**config.mk**
```make
export PLATFORM = asap7
export DESIGN_NAME = mem_reg_loader
export DESIGN_NICKNAME = d
export VERILOG_FILES = /design/src/rtl/mrl_pkg.sv /design/src/rtl/mrl_wr_stage.sv /design/src/rtl/mem_reg_loader.sv
export SDC_FILE = /design/constraint.sdc
export NUM_CORES = 1
export LEC_CHECK = 0
export BUFFER_PORTS_ARGS = -buffer_cell BUFx3_ASAP7_75t_R
export CAP_MARGIN = 20
export CORE_ASPECT_RATIO = 1.25
export CORE_MARGIN = 2
export CORE_UTILIZATION = 45
export CORNER = WC
export CTS_BUF_LIST = BUFx16f_ASAP7_75t_R
export DETAILED_ROUTE_END_ITERATION = 10
export PLACE_DENSITY = 0.83
export SETUP_SLACK_MARGIN = 10.0
export SLEW_MARGIN = 20
export SYNTH_ARGS = -nofsm -noshare
export SYNTH_HDL_FRONTEND = slang
export SYNTH_SLANG_ARGS = --single-unit
```
**constraint.sdc**
```tcl
# times in ps, capacitances in fF
create_clock -name clk -period 695 [get_ports clk]
set_clock_uncertainty 10 [all_clocks]
set_input_delay 0 -clock clk [delete_from_list [all_inputs] [get_ports clk]]
set_output_delay 0 -clock clk [all_outputs]
set_load 2 [all_outputs]
```
**src/rtl/mrl_pkg.sv**
```systemverilog
// Shared types and default widths for the memory-to-register block-copy engine.
package mrl_pkg;

    localparam int MRL_DATA_W = 32;
    localparam int MRL_MEM_AW = 6;
    localparam int MRL_REG_AW = 5;

    typedef enum logic [1:0] {
        IDLE  = 2'd0,
        READ  = 2'd1,
        DRAIN = 2'd2,
        DONE  = 2'd3
    } mrl_state_t;

endpackage

```
**src/rtl/mrl_wr_stage.sv**
```systemverilog
// Write stage of the copy engine: delays the write-valid flag and the destination
// register address by one cycle so they line up with the RAM read data.
module mrl_wr_stage
    import mrl_pkg::*;
#(
    parameter int REG_AW = MRL_REG_AW
) (
    input  logic              clk,
    input  logic              Reset,
    input  logic              rd_valid,
    input  logic [REG_AW-1:0] rd_reg_addr,
    output logic              wr_valid,
    output logic [REG_AW-1:0] wr_reg_addr
);

    // One-cycle delay matching the RAM read latency; the address holds between copies
    always_ff @(posedge clk) begin
        if (Reset) begin
            wr_valid    <= 1'b0;
            wr_reg_addr <= '0;
        end else begin
            wr_valid <= rd_valid;
            if (rd_valid) begin
                wr_reg_addr <= rd_reg_addr;
            end
        end
    end

endmodule

```
**src/rtl/mem_reg_loader.sv**
```systemverilog
// Block-copy engine: reads N consecutive RAM words and writes them into consecutive
// register-file entries, one word per cycle, one cycle behind the RAM address.
// Optional feature: define MRL_CHECKSUM_EN to build the XOR checksum accumulator.
//
//   state | meaning
//   IDLE  | waiting for start; latches bases and count on accept
//   READ  | issuing one RAM address per cycle
//   DRAIN | last register write for the final address
//   DONE  | one-cycle completion pulse, start ignored
module mem_reg_loader
    import mrl_pkg::*;
#(
    parameter int DATA_W = MRL_DATA_W,
    parameter int MEM_AW = MRL_MEM_AW,
    parameter int REG_AW = MRL_REG_AW
) (
    input  logic              clk,
    input  logic              Reset,
    input  logic              start,
    input  logic [MEM_AW-1:0] mem_base,
    input  logic [REG_AW-1:0] reg_base,
    input  logic [MEM_AW-1:0] count,
    output logic              busy,
    output logic              done,
    output logic [MEM_AW-1:0] mem_addr,
    output logic              mem_we,
    input  logic [DATA_W-1:0] mem_rdata,
    output logic              reg_we,
    output logic [REG_AW-1:0] reg_waddr,
    output logic [DATA_W-1:0] reg_wdata,
    output logic [DATA_W-1:0] checksum
);

    mrl_state_t        state;
    mrl_state_t        next_state;
    logic              accept;
    logic              rd_valid;
    logic [REG_AW-1:0] reg_ptr;
    logic [MEM_AW-1:0] remaining;

    // State register
    always_ff @(posedge clk) begin
        if (Reset) begin
            state <= IDLE;
        end else begin
            state <= next_state;
        end
    end

    // Next-state and control decode
    always_comb begin
        next_state = state;
        accept     = 1'b0;
        rd_valid   = 1'b0;
        busy       = 1'b0;
        done       = 1'b0;
        case (state)
            IDLE: begin
                if (start) begin
                    accept     = 1'b1;
                    next_state = (count == '0) ? DONE : READ;
                end
            end
            READ: begin
                busy     = 1'b1;
                rd_valid = 1'b1;
                if (remaining == MEM_AW'(1)) begin
                    next_state = DRAIN;
                end
            end
            DRAIN: begin
                busy       = 1'b1;
                next_state = DONE;
            end
            DONE: begin
                done       = 1'b1;
                next_state = IDLE;
            end
            default: next_state = IDLE;
        endcase
    end

    // Address pointers and remaining-word down-counter; mem_addr stays on the last
    // issued address so it only moves while reading
    always_ff @(posedge clk) begin
        if (Reset) begin
            mem_addr  <= '0;
            reg_ptr   <= '0;
            remaining <= '0;
        end else if (accept) begin
            reg_ptr   <= reg_base;
            remaining <= count;
            if (count != '0) begin
                mem_addr <= mem_base;
            end
        end else if (rd_valid) begin
            reg_ptr   <= reg_ptr + REG_AW'(1);
            remaining <= remaining - MEM_AW'(1);
            if (remaining != MEM_AW'(1)) begin
                mem_addr <= mem_addr + MEM_AW'(1);
            end
        end
    end

    mrl_wr_stage #(
        .REG_AW (REG_AW)
    ) u_wr_stage (
        .clk         (clk),
        .Reset       (Reset),
        .rd_valid    (rd_valid),
        .rd_reg_addr (reg_ptr),
        .wr_valid    (reg_we),
        .wr_reg_addr (reg_waddr)
    );

    assign mem_we    = 1'b0;
    assign reg_wdata = mem_rdata;

`ifdef MRL_CHECKSUM_EN
    logic [DATA_W-1:0] csum_q;

    // XOR of every word written since the last accepted start
    always_ff @(posedge clk) begin
        if (Reset) begin
            csum_q <= '0;
        end else if (accept) begin
            csum_q <= '0;
        end else if (reg_we) begin
            csum_q <= csum_q ^ mem_rdata;
        end
    end

    assign checksum = csum_q;
`else
    assign checksum = '0;
`endif

endmodule

```
==> results.md, run 1 <==
- Worst slew margin relative to its limit: 36.35%
- Post-route clock period utilization: between 60 and 70%
- Longest individual stage delay on the worst path: 120 ps
- Length of routed wiring on M2: 225 µm
- Proportion of register bits with asynchronous set or reset after synthesis: 0%
- Required arrival time at the worst endpoint: between 700 and 800 ps
- Worst Hold Depth: 3
- Worst Reg2Reg Path Length in Cells: 5
- Wire length on M3: 264 µm
- Total setup violations reported at the end of the flow: 0
- Min-Delay Path Class: in2reg
- Rows: 31
- Final antenna-violating net count: 0
- Stages on worst setup path: 5
- Wire length of the first global-routing pass: 969 µm
- Placer's final routability congestion estimate: slightly above 0.5
- Max FO, Critical Path: 15
- Half-perimeter wire length after placement: roughly 420 µm
- Maximum ir drop on the vdd rail: between 0.001 and 0.0015 V
- Number of max-cap violations: 0
- Run status: finished, final reports clean
- Die Footprint: 135.7 µm²
- Total grt overflow: 0
- Vias in the first global route: 1934
- Total core area: 56.50 µm²
- Final count of pins violating max slew: 0
- Final standard cell area without fillers: 29.42 µm²
- Number of synthesized register bits: 25
- Starting DRT DRC Count: 31
- Final worst slack: about 250 ps
- Worst-path cell chain: INVx2 > OR3x1 > OA22x2 > AO21x1 > OA211x2
- Drt via density: 5.951
- Latest clock arrival within the worst-skew pair: roughly 52 ps
- Average routed wire per standard cell: 2.052 µm
- CTS root buf: BUFx16f
- Leakage power figure: 343.7 nW
- Count of unique library cells instantiated by Yosys: 28
- End-of-flow core utilization: a little over half
- Via Count: 1952
- Antenna cell count: 0
- Leading cell type in the layout, fill and taps excluded: BUFx2
- Post-synthesis cell count: 243
- Worst slew pin tran: 203.7 ps
- Non-filler cells, final: around 330
- Number of top-level design ports: ~130
- Final critical path time including I/O delays and setup: ~450 ps
- Number of warnings reported in the yosys synthesis log: 1
- Power per cell area: 3874 nW/µm²
- Cell family with most CP delay: compound AO/OA/AOI/OAI gates
- Number of levels the H-tree was split into: 1
- Placed Area: 25.57 µm²
- Die Wd: 10.83 µm
- WL M4: roughly 110 µm
- Post-CTS setup-driven buffer insertion count: 0
- Placement-stage worst setup slack: 246.8 ps
- Mapped Area: 26.23 µm²
- Buffers from clock root to sink, at most: 2
- Startpoint type of the worst setup path: flop
- Buffer and inverter count on the worst path: 1
- Number of gates resized after CTS: 0
- Post-Place Cells: 285
- Leading register cell type out of synthesis: DFFHQNx1
- Share of post-route cells with drive strength above 1: 40.60%
- Die Height: 12.54 µm
- Fmax: 2.234 GHz
- Number of failing hold endpoints at the final stage: 0
- Max stage delay cell, worst path: DFFHQNx1
- Critical path class: reg2reg
- Port Buffers: 33
- Largest net degree at the start of global routing: 22
- Synth-to-layout area growth: 12.18%
- Overall routing resource usage: 5.680%
- Endpoint kind of the worst setup timing path: flop
- Hold Worst Slack: 3.221 ps
- Sequential element share of the synthesized area: 27.79%
- First-pass detailed-route iteration total: 2
- Mapped Avg Cell Area: between 0.1 and 0.15 µm²
- Num CTS Buffers: 3
- RSZ-0062 raised after global routing: no
- Effective utilization at floorplan: a little under half
- Total Nets Final: 319
- Overall power consumption: ~0.11 mW
- Total length of routed wires: slightly below 700 µm
- Number of sinks driven by the clock tree: 25
- Setup tns final: 0 ps
- Commonest non-fill, non-tap cells in the layout: 40 x BUFx2, 33 x TIELOx1, 33 x BUFx3
- Clock transition at path regs: roughly 17 ps
- Number of buffers inserted for hold repair after clock tree synthesis: 39
- Critical path arrival: 481 ps
- Number of design rule violations left after detail routing: 0
- TritonCTS clock tree: done
[cell type report]
cell class,instances,area [µm²]
multi-input cells,108,11.02
well taps,62,1.808
fillers,326,27.08
clock buffers,3,0.9623
inverters,23,1.050
flip-flops and latches,25,7.290
clock inverters,1,0.04374
tie cells,33,1.443
repair buffers,73,5.803
[flip-flops by register name (all words and copies together), names as in the netlist]
name                    count
state                       2
mem_addr                    6
reg_ptr                     5
remaining                   6
u_wr_stage.wr_reg_addr      5
u_wr_stage.wr_valid         1
[routing by layer]
| layer | track usage [%] | share of wire [%] |
|---|---|---|
| M2 | 10.99 | 33 |
| M3 | 10.08 | 39 |
| M4 | 4.089 | 16 |
| M5 | 2.991 | 11 |
| M6 | 0 | 0 |
| M7 | 0 | 0 |
[kinds of logic after synthesis]
logic type,share of synthesized area [%]
AOI/OAI and AO/OA,24.79
xor gates and xnor gates,1.834
buffers and inverters,30.02
DFF,27.79
other,0.1668
and+or+nand+nor,15.40
[synth_stat cells, types with 7 or more instances]
| cell | instances | area [µm²] |
|---|---|---|
| INVx1 | 21 | 0.9185 |
| OA211x2 | 7 | 0.8165 |
| BUFx2 | 76 | 5.540 |
| AO32x1 | 7 | 0.8165 |
| OA21x2 | 13 | 1.327 |
| AO21x1 | 18 | 1.575 |
| AOI21x1 | 9 | 1.050 |
| DFFHQNx1 | 25 | 7.290 |
| NOR2x1 | 11 | 0.9623 |
| AND3x1 | 7 | 0.6124 |
| BUFx6f | 7 | 1.021 |
[final timing paths]
| check | startpoint | end | slack, ps |
|---|---|---|---|
| worst min register to register | reg_ptr[3] | u_wr_stage.wr_reg_addr[3] | 80 |
| worst min-delay path | mem_base[4] | mem_addr[4] | 3 |
| worst max register to register | state[0] | mem_addr[0] | 247 |
| worst max-delay path | state[0] | mem_addr[0] | 247 |
[tightest hold or removal path, delay by kind of cell]
family,cells,cell delay (ps)
buffers and inverters,1,21
and+or+nand+nor,2,63
[power breakdown]
group          total, mW  switching [mW]  internal, mW  leakage [nW]
Sequential        0.0434         0.00397        0.0394          68.4
Combinational     0.0346          0.0173        0.0171           254
Clock             0.0359          0.0123        0.0236          21.6
Note: power is estimated with default switching activity, not from simulation.
==> run 2: changes to the inputs <==
==> constraint.sdc (replaced) <==
# times in ps, capacitances in fF
create_clock -name clk -period 422 [get_ports clk]
set_clock_uncertainty 10 [all_clocks]
set_input_delay 0 -clock clk [delete_from_list [all_inputs] [get_ports clk]]
set_output_delay 0 -clock clk [all_outputs]
set_load 2 [all_outputs]
==> run 2 against run 1 <==
Compared with the run above: combinational power grew 75%; core utilization grew 1.3 points; clock-buffer cell count is the same; critical path type unchanged; critical endpoint is now mem_addr[1]; largest power group unchanged; highest routed layer unchanged.
==> results.md, run 2 (synthesis gave the netlist of run 1 again) <==
- Total Nets Final: 329
- Clock transition at path regs: 16 ps
- Run status: finished, final reports clean
- Switching power total: 0.05545 mW
- Via Count: 1990
- Worst-path cell chain: INVx2 > OR3x1 > BUFx2 > AND3x1 > AO21x1 > AO32x1
- Min-Delay Path Class: in2reg
- Vias in the first global route: just over 2000
- Setup tns final: 0 ps
- Placer's final routability congestion estimate: just over 0.5
- Max stage delay cell, worst path: DFFHQNx1
- Number of failing hold endpoints at the final stage: 0
- Startpoint type of the worst setup path: flop
- Number of sinks driven by the clock tree: 25
- Longest individual stage delay on the worst path: 102 ps
- Largest net degree at the start of global routing: 22
- Leakage power figure: 355.9 nW
- Die Height: 12.54 µm
- Buffers from clock root to sink, at most: 2
- Total length of routed wires: 680 µm
- Post-Place Cells: between 200 and 300
- Fmax: ~2.5 GHz
- Part of the total power dissipated in sequential elements: 37.0%
- Post-route clock period utilization: 93.19%
- Post-CTS setup-driven buffer insertion count: 0
- Average routed wire per standard cell: 2.012 µm
- Commonest non-fill, non-tap cells in the layout: 50 x BUFx2, 33 x TIELOx1, 33 x BUFx3
- Overall routing resource usage: 5.671%
- Total grt overflow: 0
- Non-filler cells, final: 338
- Share of post-route cells with drive strength above 1: between 40% and 50%
- Num CTS Buffers: 3
- First-pass detailed-route iteration total: 2
- Number of top-level design ports: 131
- RSZ-0062 raised after global routing: no
- Clock share of power: between 30% and 40%
- Internal cell power: 0.1337 mW
- Required arrival time at the worst endpoint: 457 ps
- Final count of pins violating max slew: 0
- Number of buffers inserted for hold repair after clock tree synthesis: 39
- Leading cell type in the layout, fill and taps excluded: BUFx2
- Power per cell area: about 6300 nW/µm²
- Antenna cell count: 0
- Number of design rule violations left after detail routing: 0
- Max FO, Critical Path: 10
- Maximum ir drop on the vdd rail: between 0.002 and 0.0025 V
- Die Wd: roughly 11 µm
- Number of max-cap violations: 0
- Total setup violations reported at the end of the flow: 0
- Largest registers in the final layout: mem_addr x6, remaining x6
- Critical path class: reg2reg
- Number of levels the H-tree was split into: 1
- Buffer and inverter count on the worst path: 2
- CTS root buf: BUFx16f
- Number of gates resized after CTS: 0
- Setup slack of the most critical reg-to-reg path: 29 ps
- Endpoint kind of the worst setup timing path: flop
- Final antenna-violating net count: 0
- Rows: 31
- TritonCTS clock tree: done
- Overall power consumption: approximately 0.19 mW
- Half-perimeter wire length after placement: 431 µm
- Drt via density: approximately 5.9
- Critical path arrival: 429 ps
- Total core area: 56.50 µm²
- Wire length of the first global-routing pass: 980 µm
- Worst slew pin tran: 206.7 ps
- Die Footprint: between 100 and 150 µm²
- Relative contribution of combinational cells to total power: ~32%
- Starting DRT DRC Count: 24
- Port Buffers: 33
- Switching part of the total power: 29.27%
- Effective utilization at floorplan: 46.42%
- Cell family with most CP delay: flip-flops
- Latest clock arrival within the worst-skew pair: 51 ps
- Final critical path time including I/O delays and setup: 393.3 ps
- Worst slew margin relative to its limit: 35.39%
- Synth-to-layout area growth: 15.01%
==> run 2: changes by cell type in the layout (fill, tap and decap cells not counted), sizes merged <==
cell / previous run / this run
BUF: 76 / 86
==> run 2: per-stage QoR <==
| stage | setup slack [ps] | instance area (µm²) | hold WS (ps) | utilization, % |
|---|---|---|---|---|
| after global placement | 38.61 | 26.30 | -9.959 | 46.55 |
| final | 28.74 | 30.17 | 4.219 | 53.39 |
| after detailed placement | 31.27 | 26.30 | -9.959 | 46.55 |
| after global routing | 16.04 | 30.17 | 4.378 | 53.39 |
| after floorplan | 27.90 | 27.63 | 0.2517 | - |
| after CTS | 30.59 | 30.17 | 3.850 | 53.39 |
==> run 2: tightest hold or removal path, stage by stage <==
cell    delay [ps]
BUFx3           21
AO32x1          28
OA21x2          35
==> run 2: final cells by class <==
type | instances | area (µm²)
fill | 325 | 26.33
multi-input combinational | 108 | 11.02
sequential | 25 | 7.290
timing repair buffer | 83 | 6.532
tap | 62 | 1.808
tie | 33 | 1.443
inverter | 23 | 1.050
clock buffer | 3 | 0.9623
clock inverter | 1 | 0.05832
==> run 2: routing by layer <==
metal	vias to the layer above	wire length, µm	track usage [%]
M1	767	-	-
M2	955	217	10.60
M3	199	279	10.63
M4	69	113	4.211
M5	0	69	2.529
M6	0	0	0
M7	-	0	0
==> run 2: final timing paths <==
path,from,end,cells after the start
worst max-delay path,state[0],mem_addr[1],6
worst min-delay path,reg_base[2],reg_ptr[2],3
worst max register to register,state[0],mem_addr[1],6
worst min register to register,reg_ptr[3],u_wr_stage.wr_reg_addr[3],1
==> run 2: power by group through the flow <==
stage	Combinational, mW	Clock [mW]	Sequential, mW
floorplan	0.0568	0	0.0708
global placement	0.0524	0	0.0714
detailed placement	0.0529	0	0.0714
CTS	0.0608	0.0593	0.0701
global route	0.0640	0.0607	0.0705
finish	0.0606	0.0588	0.0701
